## src/rtl/vsfx_issue_arb_pkg.sv

```systemverilog
// Shared widths and the tracking-entry layout for the vsfx issue arbiter.
package vsfx_issue_arb_pkg;
    localparam int VSFX_INS_W = 8;
    localparam int VSFX_DW    = 128;
    localparam int VSFX_TAG_W = 4;

    typedef struct packed {
        logic                  valid;
        logic                  id;
        logic [VSFX_TAG_W-1:0] tag;
    } vsfx_trk_t;
endpackage

```

## src/rtl/vsfx_rr_arb2.sv

```systemverilog
// Two-way round-robin arbiter with a 1-bit priority pointer; grants are combinational.
module vsfx_rr_arb2 (
    input  logic       clk,
    input  logic       rst,
    input  logic [1:0] valid,
    input  logic       block,
    output logic [1:0] grant
);
    logic ptr;

    always_ff @(posedge clk) begin
        if (rst) begin
            ptr <= 1'b0;
        end else if (|grant) begin
            // Priority passes to whichever requester did not win.
            ptr <= grant[0];
        end
    end

    always_comb begin
        grant = 2'b00;
        if (!rst && !block) begin
            if (valid[0] && valid[1]) begin
                grant[ptr] = 1'b1;
            end else begin
                grant = valid;
            end
        end
    end
endmodule

```

## src/rtl/vsfx_issue_arb.sv

```systemverilog
// Arbitrates two requesters onto one pipelined vsfx unit and routes results back by tag.
module vsfx_issue_arb
    import vsfx_issue_arb_pkg::*;
#(
    parameter int VSFX_LAT = 2
) (
    input  logic                  clk,
    input  logic                  rst,
    input  logic                  req0_valid,
    output logic                  req0_ready,
    input  logic [VSFX_DW-1:0]    req0_vra,
    input  logic [VSFX_DW-1:0]    req0_vrb,
    input  logic [VSFX_INS_W-1:0] req0_ins,
    input  logic [VSFX_TAG_W-1:0] req0_tag,
    input  logic                  req1_valid,
    output logic                  req1_ready,
    input  logic [VSFX_DW-1:0]    req1_vra,
    input  logic [VSFX_DW-1:0]    req1_vrb,
    input  logic [VSFX_INS_W-1:0] req1_ins,
    input  logic [VSFX_TAG_W-1:0] req1_tag,
    output logic                  vsfx_en,
    output logic [VSFX_DW-1:0]    vsfx_vra,
    output logic [VSFX_DW-1:0]    vsfx_vrb,
    output logic [VSFX_INS_W-1:0] vsfx_ins,
    input  logic                  vsfx_vrt_en,
    input  logic [VSFX_DW-1:0]    vsfx_vrt,
    input  logic                  vsfx_sat,
    input  logic [3:0]            vsfx_cr6,
    output logic                  res_valid,
    output logic                  res_id,
    output logic [VSFX_TAG_W-1:0] res_tag,
    output logic                  res_vrt_en,
    output logic [VSFX_DW-1:0]    res_vrt,
    output logic [3:0]            res_cr6,
    input  logic                  flush,
    input  logic                  sat_clr,
    output logic                  sat_sticky
);
    // Handshake: a transfer happens when reqN_valid & reqN_ready; ready is only
    // ever raised for a valid requester, and never while rst or flush is high.
    logic [1:0] grant;
    vsfx_trk_t  issue_entry;
    vsfx_trk_t  trk [VSFX_LAT];
    vsfx_trk_t  tail;

    vsfx_rr_arb2 u_arb (
        .clk   (clk),
        .rst   (rst),
        .valid ({req1_valid, req0_valid}),
        .block (flush),
        .grant (grant)
    );

    assign req0_ready = grant[0];
    assign req1_ready = grant[1];

    always_comb begin
        vsfx_en  = 1'b0;
        vsfx_vra = '0;
        vsfx_vrb = '0;
        vsfx_ins = '0;
        if (grant[0]) begin
            vsfx_en  = 1'b1;
            vsfx_vra = req0_vra;
            vsfx_vrb = req0_vrb;
            vsfx_ins = req0_ins;
        end else if (grant[1]) begin
            vsfx_en  = 1'b1;
            vsfx_vra = req1_vra;
            vsfx_vrb = req1_vrb;
            vsfx_ins = req1_ins;
        end
    end

    always_comb begin
        issue_entry.valid = |grant;
        issue_entry.id    = grant[1];
        issue_entry.tag   = grant[1] ? req1_tag : req0_tag;
    end

    // Entry loaded at the end of the issue cycle sits at the tail VSFX_LAT cycles later.
    always_ff @(posedge clk) begin
        if (rst || flush) begin
            for (int i = 0; i < VSFX_LAT; i++) begin
                trk[i] <= '0;
            end
        end else begin
            trk[0] <= issue_entry;
            for (int i = 1; i < VSFX_LAT; i++) begin
                trk[i] <= trk[i-1];
            end
        end
    end

    assign tail = trk[VSFX_LAT-1];

    always_comb begin
        res_valid  = tail.valid;
        res_id     = 1'b0;
        res_tag    = '0;
        res_vrt_en = 1'b0;
        res_vrt    = '0;
        res_cr6    = '0;
        if (tail.valid) begin
            res_id     = tail.id;
            res_tag    = tail.tag;
            res_vrt_en = vsfx_vrt_en;
            res_vrt    = vsfx_vrt;
            res_cr6    = vsfx_cr6;
        end
    end

    // A qualifying saturation beats a simultaneous clear.
    always_ff @(posedge clk) begin
        if (rst) begin
            sat_sticky <= 1'b0;
        end else if (res_valid && vsfx_sat) begin
            sat_sticky <= 1'b1;
        end else if (sat_clr) begin
            sat_sticky <= 1'b0;
        end
    end
endmodule

```

## config.mk

```make
export PLATFORM = ihp-sg13g2
export DESIGN_NAME = vsfx_issue_arb
export DESIGN_NICKNAME = d
export VERILOG_FILES = /design/src/rtl/vsfx_issue_arb_pkg.sv /design/src/rtl/vsfx_rr_arb2.sv /design/src/rtl/vsfx_issue_arb.sv
export SDC_FILE = /design/constraint.sdc
export NUM_CORES = 1
export LEC_CHECK = 0
export BUFFER_PORTS_ARGS = -buffer_cell sg13g2_buf_2
export CAP_MARGIN = 5
export CORE_AREA = 18 18 353 356
export DETAILED_ROUTE_END_ITERATION = 16
export DIE_AREA = 0 0 371 374
export PLACE_DENSITY_LB_ADDON = 0.05
export REMOVE_ABC_BUFFERS = 1
export SETUP_SLACK_MARGIN = 0.1
export SLEW_MARGIN = 25
export SYNTH_ARGS = -nofsm -noshare
export SYNTH_HDL_FRONTEND = slang
export SYNTH_SLANG_ARGS = --single-unit
```

## constraint.sdc

```tcl
create_clock -name clk -period 2.15 [get_ports clk]
set_clock_uncertainty 0.15 [all_clocks]
set_input_delay 0.1075 -clock clk [delete_from_list [all_inputs] [get_ports clk]]
set_output_delay 0.1075 -clock clk [all_outputs]
set_load 0.01 [all_outputs]
```

==> out/summary.txt, run 1 <==
WS Path Type: reg2out
Initial Utilization: 0.0942
post-synthesis xor/xnor area fraction: 0
post-synthesis mux area share: 0
total wire length: 109000 um
crit path launch type: register
R2R depth: 8
WL/cell: 46.9 um
synthesized-area fraction occupied by and/or/nand/nor cells: 0.412
beginning of the worst hold path: req1_tag[0]
crit share post-route: 0.827
r2r setup slk: 420 ps
synth-to-layout area growth: 97.7%
final setup TNS: 0 ps
Hold Crit Class: in2reg
post-synthesis compound-gate area fraction: 0.231
final worst slack: 371 ps
1st-iter DRT viols: 905
antenna violations before repair: 2
CP bufs+invs: 5
outcome: finished clean
DIE AREA: 139000 um2
max-fanout violation count: 0
Critical R2R Capture: trk[0][1]
hold endpoint: trk[0][0]
top_reg_cell synth: dfrbpq_1
gr ovfl total: 0
total of max-cap violations: 0
vias in the first global route: 12704
ANT nets after route: 0
cell taking the most area after synthesis: nand4_1
Final Hold Fails: 0
routed vias: 12361
Util after Layout: 0.186
Worst Setup End Kind: output port
Layout Nets: 2989
largest family of logic cells by synthesized area: simple AND/OR/NAND/NOR gates
Post-DP HPWL: 101000 um
clk buf depth: 2
Yosys top cell area share: 0.275
Required @ worst endpoint: 1890 ps
H-tree Lvls: 1
Final Setup Violations: 0
sequential area share after synthesis: 0.0647
WP data arrival: 1520 ps
first-pass GRT wire length: 135000 um
CP delay by family, top: buffers and inverters
fraction of final layout cells sized beyond drive strength 1: 0.486
Crit Reg-Reg Startpoint: u_arb.ptr
max incr delay on CP: 240 ps
critical path, cell by cell: nand2b_1 > buf_8 > buf_2 > buf_1 > buf_1 > nand4_1 > o21ai_1 > buf_2
tap cells: 0
Mapped Avg Cell Area: 9.46 um2
Hold Path Depth: 3
Total GRT Usage: 0.0950
core footprint: 113000 um2
Syn. warnings: 1
port bufs: 1082
largest fanout on the critical path: 8
GP Congestion: 0.649
Worst Hold Slack: 16.6 ps
CP max-delay cell: dfrbpq_2
CTS buffer count: 3
count of pins over their slew limit: 0
RSZ-0062 raised after global routing: no
drt drc: 0
minimum clock period: 1780 ps
Synth top cells by count: 268 x nand4_1, 268 x o21ai_1, 267 x inv_1
pwr dens: 91.6 nW/um2
#FFs+latches synth: 14
Setup WS pre-CTS: 13.8 ps
num rows: 89
drt via density: 5.34
Clk Tree Root Cell: buf_16
IO Count: 1083
Synth area leaders: nand4_1 28%, o21ai_1 23%, inv_1 14%
CTS clk-pin slew, worst paths: 20 ps
CTS tree: done
worst-margin pin slew: 301 ps
Max-slew headroom: 0.880
Unique masters post-synth: 19
Highest Clock Rate: 562 MHz
First-pass DRT Iterations: 4
CTS sink count: 14
Post-Synthesis Cells: 1120
Max VDD drop: 0.00339 V
Die Y: 374 um
post-synthesis cell area: 10600 um2
largest net degree at the start of global routing: 9
die width: 371 um
leakage: 5.76 uW
worst skew pair latency: 130 ps
-- where the power goes --
| group | total, uW | internal (uW) | switching [uW] |
|---|---|---|---|
| sequential | 368 | 364 | 3.87 |
| combinational | 1250 | 593 | 658 |
| clock | 299 | 204 | 90.3 |
| total | 1920 | 1160 | 752 |
-- worst reg2reg max path, delay by kind of cell, from the launching register on --
kind | cells | stage delay (ps)
AOI/OAI and AO/OA | 1 | 60
buffers and inverters | 5 | 910
DFF | 1 | 240
and+or+nand+nor | 2 | 250
-- layout make-up --
class | instances | area (um2)
Timing Repair Buffer | 1314 | 11700
Inverter | 267 | 1450
Tie cell | 14 | 102
Antenna cell | 2 | 10.9
Fill cell | 8721 | 91600
Clock buffer | 3 | 136
Sequential cell | 14 | 688
Multi-Input combinational cell | 699 | 6820
-- flip-flops by register name, indices dropped and copies added (netlist names) --
| signal | cells |
|---|---|
| trk | 12 |
| sat_sticky | 1 |
| u_arb.ptr | 1 |
-- cells in the final DEF (no fill, tap or decap) --
master            n
a21oi_1           1
a22oi_1           1
and2_1          147
antennanp         2
buf_1           193
buf_16            3
buf_2          1100
buf_4            12
buf_8             6
dfrbpq_1         13
dfrbpq_2          1
dlygate4sd3_1     3
inv_1           267
nand2_1           4
nand2_2           1
nand2b_1          1
nand3_1           1
nand4_1         268
nor2_1            3
nor2_2            1
nor2b_1           2
nor3_1            1
o21ai_1         268
tiehi            14
-- through the flow --
step	total power (uW)	instances	area [um2]
after floorplan	763	994	9060
after global placement	1640	2303	20700
after detailed placement	1630	2303	20700
after CTS	1940	2311	20900
after global routing	2050	2312	20900
final	1920	2313	21000
-- timing repair --
| item | CTS | global route |
|---|---|---|
| pin swaps | 1 | 0 |
| setup buffers | 2 | 0 |
| hold buffers | 3 | 0 |
| gates resized for setup | 1 | 1 |
| hold endpoints to repair | 3 | 0 |
| setup endpoints to repair | 186 | 50 |
| gates cloned | 0 | 0 |
-- worst max path at each step --
stage / start / end / slack, ps / cells after the start
6_report: u_arb.ptr / vsfx_vrb[36] / 370 / 8
3_5_place_dp: u_arb.ptr / vsfx_vra[11] / 10 / 8
2_1_floorplan: rst / vsfx_ins[0] / -8500 / 3
3_3_place_gp: u_arb.ptr / vsfx_vrb[36] / -20 / 8
5_1_grt: u_arb.ptr / vsfx_vrb[36] / 130 / 8
4_1_cts: u_arb.ptr / vsfx_vrb[36] / 150 / 8
-- cell families after synthesis --
family,after synthesis
and+or+nand+nor,429
DFF,14
buffers and inverters,406
other,1
AOI/OAI and AO/OA,270
-- routing by layer --
metal	share of wire	wire length [um]	track usage
Metal5	0.00013	14	0
Metal4	0.034	3740	0.00875
Metal3	0.48	51800	0.161
Metal2	0.49	53000	0.216
Power figures use the tool's default switching activity.
==> run 2, diff against run 1 <==
--- a/config.mk
+++ b/config.mk
@@ -7,9 +7,9 @@
 export LEC_CHECK = 0
 export BUFFER_PORTS_ARGS = -buffer_cell sg13g2_buf_2
 export CAP_MARGIN = 5
-export CORE_AREA = 18 18 353 356
+export CORE_AREA = 18 18 348 351
 export DETAILED_ROUTE_END_ITERATION = 16
-export DIE_AREA = 0 0 371 374
+export DIE_AREA = 0 0 366 369
 export PLACE_DENSITY_LB_ADDON = 0.05
 export REMOVE_ABC_BUFFERS = 1
 export SETUP_SLACK_MARGIN = 0.1
==> constraint.sdc (replaced) <==
create_clock -name clk -period 1.8 [get_ports clk]
set_clock_uncertainty 0.15 [all_clocks]
set_input_delay 0.09 -clock clk [delete_from_list [all_inputs] [get_ports clk]]
set_output_delay 0.09 -clock clk [all_outputs]
set_load 0.01 [all_outputs]
==> run 2 against run 1 <==
Hold slack got worse by 10 ps; non-clock buffer count increased by 9; final cell count increased by 0.30%; via count decreased by 0.20%; wire length decreased by 2.9%; clock-buffer cell count unchanged; power increased by 19%; clock power increased by 15%; worst setup slack got worse by 120 ps; sequential cell count unchanged; critical path type unchanged; critical endpoint is now vsfx_vra[80]; largest cell class unchanged; largest power group unchanged.
==> out/summary.txt, run 2 (synthesis gave the netlist of run 1 again) <==
core footprint: 108000 um2 (-3.6%)
minimum clock period: 1550 ps
max incr delay on CP: 200 ps (-40 ps)
Post CTS Setup Buffer Count: 0 (-2)
Hold Crit Class: in2reg
largest net degree at the start of global routing: 9 (unchanged)
total wire length: 105000 um (-2.9%)
largest reg by FF count: trk
count of pins over their slew limit: 0 (unchanged)
Layout Nets: 2998 (+0.30%)
CP delay by family, top: buffers and inverters
synth-to-layout area growth: 99.3%
Top Registers: trk: 12 flops, sat_sticky: 1 flops, u_arb.ptr: 1 flops
stages on the worst setup path: 9 (+1)
largest fanout on the critical path: 8 (unchanged)
outcome: finished clean
routed vias: 12336 (-0.20%)
CTS sink count: 14 (unchanged)
RSZ-0062 raised after global routing: yes
final worst slack: 254 ps (-117 ps)
Initial Utilization: 0.0977 (+0.00357)
vias in the first global route: 12890 (+1.5%)
Hold Path Depth: 3 (unchanged)
first-pass GRT wire length: 134000 um (-1.3%)
WP data arrival: 1310 ps (-210 ps)
WL/cell: 45.4 um (-3.2%)
crit share post-route: 0.859
IO Count: 1083 (unchanged)
worst skew pair latency: 130 ps (about the same)
sequential cell area: 686 um2 (-0.26%)
1st-iter DRT viols: 768 (-15%)
die width: 366 um (-1.3%)
WS Path Type: reg2out
CTS tree: done
pwr dens: 108 nW/um2 (+18%)
Fill cells: 8421 (-3.4%)
most common cell after layout, fill and taps aside: buf_2
CP most frequent cell: buf_4
most frequent cells in the layout: 1113 x buf_2, 268 x nand4_1, 268 x o21ai_1, 267 x inv_1, 181 x buf_1
Setup WS pre-CTS: 175 ps (+162 ps)
Required @ worst endpoint: 1560 ps (-330 ps)
Non-Filler Instances: 2320 (+0.30%)
drt via density: 5.32 (-0.50%)
leakage: 5.49 uW (-4.7%)
total of max-cap violations: 0 (unchanged)
PnR Total Power: 2290 uW (+19%)
clk buf depth: 2 (unchanged)
crit path launch type: register
gr ovfl total: 0 (unchanged)
tap cells: 0 (unchanged)
Final Hold Fails: 0 (unchanged)
multi-input logic area: 6820 um2 (about the same)
Highest Clock Rate: 647 MHz
R2R depth: 5 (-3)
critical path, cell by cell: nand2b_2 > buf_8 > buf_4 > buf_2 > buf_4 > buf_4 > nand4_1 > o21ai_1 > buf_2
placed cell count: 2312 (+0.39%)
worst-margin pin slew: 219 ps (-82.5 ps)
Total GRT Usage: 0.0947 (-0.000321)
First-pass DRT Iterations: 4 (unchanged)
DIE AREA: 135000 um2 (-2.7%)
Final Setup Violations: 0 (unchanged)
Worst Hold Slack: 6.19 ps (-10.4 ps)
Post-DP HPWL: 98300 um (-2.5%)
port bufs: 1082 (unchanged)
GP Congestion: 0.681 (+5.0%)
CTS clk-pin slew, worst paths: 20 ps (about the same)
# diodes: 0 (-2)
fraction of final layout cells sized beyond drive strength 1: 0.492 (+0.00587)
Clk Tree Root Cell: buf_16
num rows: 87 (-2.2%)
Die Y: 369 um (-1.3%)
Worst Setup End Kind: output port
antenna violations before repair: 2 (unchanged)
H-tree Lvls: 1 (unchanged)
CP max-delay cell: dfrbpq_1
Max VDD drop: 0.00188 V (-44%)
ANT nets after route: 0 (unchanged)
drt drc: 0 (unchanged)
Design Area, Final: 21100 um2 (+0.84%)
Max-slew headroom: 0.913 (+0.0329)
max FFs per register: 12 (unchanged)
CTS buffer count: 3 (unchanged)
CP bufs+invs: 6 (+1)
max-fanout violation count: 0 (unchanged)
DP Area: 20900 um2 (+0.71%)
## run 2: path summary, 6_finish.rpt
check        slack (ps)      endpoint        start
min                   6     trk[0][1]  req0_tag[1]
max                 250  vsfx_vra[80]    u_arb.ptr
min reg2reg         100     trk[0][6]    trk[0][0]
max reg2reg         550     trk[0][3]    u_arb.ptr
## run 2: metrics by stage
stage / setup TNS (ps) / utilization
3_3_place_gp: 0 / 0.192
5_1_grt: 0 / 0.195
4_1_cts: 0 / 0.195
3_5_place_dp: 0 / 0.193
2_1_floorplan: -2362340 / -
6_report: 0 / 0.195
## run 2: routing by layer
metal   up-vias  GRT usage  wire length (um)
Metal5        -          0                80
Metal4       10    0.00864              3580
Metal3      261      0.157             49700
Metal2     5888      0.218             52000
Metal1     6177          -                 -
## run 2: worst register-to-register path, stage by stage (launching register included)
cell and delay [ps]:
dfrbpq_1 200, nand2b_2 120, buf_8 100, buf_1 180, and2_1 260, o21ai_1 120
## run 2: what timing repair did
item                                   in CTS  in global routing
resized for setup                           3                  8
endpoints found under the hold margin       4                  0
setup endpoints to repair                  13                 45
pin swaps                                   0                  3
hold buffers                                5                  0
## run 2: layout make-up
class                           instances  share of cell area
Clock buffer                            3             0.00644
Timing Repair Buffer                 1323               0.565
Multi-Input combinational cell        699               0.323
Sequential cell                        14              0.0325
Tie cell                               14             0.00481
Inverter                              267              0.0688
## run 2: report_power, final
group / switching [uW] / internal [uW]
sequential: 2.34 / 434
combinational: 779 / 730
clock: 97.0 / 243
==> run 3, diff against run 2 <==
--- a/config.mk
+++ b/config.mk
@@ -10,9 +10,10 @@
 export CORE_AREA = 18 18 348 351
 export DETAILED_ROUTE_END_ITERATION = 16
 export DIE_AREA = 0 0 366 369
+export MAX_ROUTING_LAYER = Metal4
 export PLACE_DENSITY_LB_ADDON = 0.05
 export REMOVE_ABC_BUFFERS = 1
-export SETUP_SLACK_MARGIN = 0.1
+export SETUP_SLACK_MARGIN = 0.4
 export SLEW_MARGIN = 25
 export SYNTH_ARGS = -nofsm -noshare
 export SYNTH_HDL_FRONTEND = slang
==> constraint.sdc (replaced) <==
create_clock -name clk -period 1.5 [get_ports clk]
set_clock_uncertainty 0.15 [all_clocks]
set_input_delay 0.075 -clock clk [delete_from_list [all_inputs] [get_ports clk]]
set_output_delay 0.075 -clock clk [all_outputs]
set_load 0.01 [all_outputs]
==> run 3 against run 2 <==
Sequential power up 20%; sequential cell count unchanged; critical endpoint is now vsfx_vrb[96]; register-to-register slack worse by 320 ps; combinational power up 64%; final area up 20%; power up 49%; wire length up 2.7%; clock-buffer cell count unchanged; critical path type unchanged; global-route usage up 3.9 points; hold slack better by 1.5 ps; largest power group unchanged.
==> out/summary.txt, run 3 (synthesis gave the netlist of run 1 again) <==
routed vias: 12720 (+3.1%)
core footprint: 108000 um2 (unchanged)
CP max-delay cell: dfrbpq_2
r2r setup slk: 230 ps (-320 ps)
Clk Tree Root Cell: buf_16
Crit Reg-Reg Startpoint: u_arb.ptr
max-fanout violation count: 0 (unchanged)
Top Registers: trk: 12 flops, sat_sticky: 1 flops, u_arb.ptr: 1 flops
fraction of final layout cells sized beyond drive strength 1: 0.533 (+0.0406)
tap cells: 0 (unchanged)
most frequent cells in the layout: 1127 x buf_2, 268 x nand4_1, 268 x o21ai_1, 267 x inv_1, 146 x and2_1
first-pass GRT wire length: 137000 um (+2.4%)
gr ovfl total: 0 (unchanged)
Final Setup Violations: 0 (unchanged)
die width: 366 um (unchanged)
total wire length: 108000 um (+2.7%)
total of max-cap violations: 0 (unchanged)
CTS buffer count: 3 (unchanged)
Highest Clock Rate: 705 MHz
num rows: 87 (unchanged)
largest net degree at the start of global routing: 9 (unchanged)
Metal2 WL: 53600 um (+3.0%)
PnR Total Power: 3420 uW (+49%)
largest fanout on the critical path: 8 (unchanged)
wire length on Metal4: 3410 um (-4.7%)
max FFs per register: 12 (unchanged)
Fill cells: 8144 (-3.3%)
Util after Layout: 0.234 (+0.0394)
Die Y: 369 um (unchanged)
crit share post-route: 0.945
CP delay by family, top: buffers and inverters
outcome: finished clean
beginning of the worst hold path: req1_tag[3]
H-tree Lvls: 1 (unchanged)
Max-slew headroom: 0.911 (-0.00229)
WS Path Type: reg2out
CP bufs+invs: 7 (+1)
ANT nets after route: 0 (unchanged)
1st-iter DRT viols: 810 (+5.5%)
drt drc: 0 (unchanged)
Hold Path Depth: 3 (unchanged)
Hold Crit Class: in2reg
Max VDD drop: 0.00316 V (+68%)
final setup TNS: 0 ps (unchanged)
hold endpoint: trk[0][3]
WP data arrival: 1190 ps (-120 ps)
count of pins over their slew limit: 0 (unchanged)
drt via density: 5.26 (-1.1%)
# diodes: 0 (unchanged)
R2R depth: 11 (+6)
Initial Utilization: 0.0977 (unchanged)
Required @ worst endpoint: 1270 ps (-290 ps)
RSZ-0062 raised after global routing: yes
Post-DP HPWL: 100000 um (+1.9%)
max incr delay on CP: 190 ps (about the same)
CTS clk-pin slew, worst paths: 30 ps (about the same)
WL/cell: 44.7 um (-1.5%)
Critical R2R Capture: trk[0][2]
antenna violations before repair: 0 (-2)
minimum clock period: 1420 ps
CTS sink count: 14 (unchanged)
most common cell after layout, fill and taps aside: buf_2
critical path, cell by cell: nand2b_2 > buf_8 > buf_16 > buf_16 > buf_2 > buf_16 > buf_2 > nand4_1 > o21ai_1 > buf_2
GP Congestion: 0.868 (+27%)
vias in the first global route: 13165 (+2.1%)
synth-to-layout area growth: 140%
worst skew pair latency: 130 ps (about the same)
clk buf depth: 2 (unchanged)
IO Count: 1083 (unchanged)
First-pass DRT Iterations: 5 (+1)
leakage: 5.34 uW (-2.8%)
Worst Setup End Kind: output port
Final Hold Fails: 0 (unchanged)
Layout Nets: 3097 (+3.3%)
DIE AREA: 135000 um2 (unchanged)
port bufs: 1082 (unchanged)
Total GRT Usage: 0.133 (+0.0386)
largest reg by FF count: trk
Metal3 wire length: 51200 um (+3.0%)
crit path launch type: register
pwr dens: 135 nW/um2 (+24%)
CTS tree: done
worst-margin pin slew: 224 ps (+5.74 ps)
run 3: changes by cell type in the layout (fill, tap and decap cells not counted), sizes merged:
cell / delta
buf: +97
dlygate4sd3: +2
run 3: what timing repair did:
item / 4_1_cts / 5_1_grt
endpoints found under the hold margin: 4 / 0
resized for setup: 183 / 156
endpoints found under the setup margin: 365 / 402
pin swaps: 160 / 147
setup buffers: 24 / 23
hold buffers: 7 / 0
run 3: where the power goes:
part | total [uW] | switching (uW) | internal (uW)
registers | 525 | 3.18 | 522
logic | 2470 | 1050 | 1420
clock network | 424 | 127 | 292
run 3: tightest hold or removal path, delay by kind of cell:
family / cells / cell delay, ps
buffers and inverters: 1 / 60
AOI/OAI and AO/OA: 1 / 60
and+or+nand+nor: 1 / 50
run 3: worst max-delay path by stage:
stage | from | endpoint | slack [ps] | cells after the start
floorplan | rst | vsfx_ins[0] | -9080 | 3
global placement | req1_valid | vsfx_vrb[100] | -30 | 8
detailed placement | rst | vsfx_vra[93] | -220 | 10
CTS | u_arb.ptr | vsfx_vrb[61] | 40 | 10
global route | u_arb.ptr | vsfx_vrb[61] | 3 | 10
finish | u_arb.ptr | vsfx_vrb[96] | 80 | 10
run 3: per-stage QoR:
stage          hold slack, ps  instance area, um2  setup WS [ps]  cells
5_1_grt                  15.0               25400           2.74   2419
2_1_floorplan           -19.1                9060          -9080    994
3_3_place_gp             96.6               21400          -27.4   2356
4_1_cts                 0.108               23600           44.0   2396
3_5_place_dp             97.1               21400           -217   2362
6_report                 7.66               25400           82.1   2419
run 3: area by class of cell:
type | count | area, um2 | share of cell area
sequential | 14 | 688 | 0.0271
inverter | 267 | 1450 | 0.0572
multi-input combinational | 699 | 6830 | 0.269
timing repair buffer | 1422 | 16200 | 0.637
clock buffer | 3 | 136 | 0.00536
tie | 14 | 102 | 0.00400
run 3: routing by layer:
metal / up-vias / track usage / part of all wire
Metal1: 6388 / - / -
Metal2: 6099 / 0.225 / 0.50
Metal3: 233 / 0.162 / 0.47
Metal4: 0 / 0.00609 / 0.031
Metal5: - / - / 0
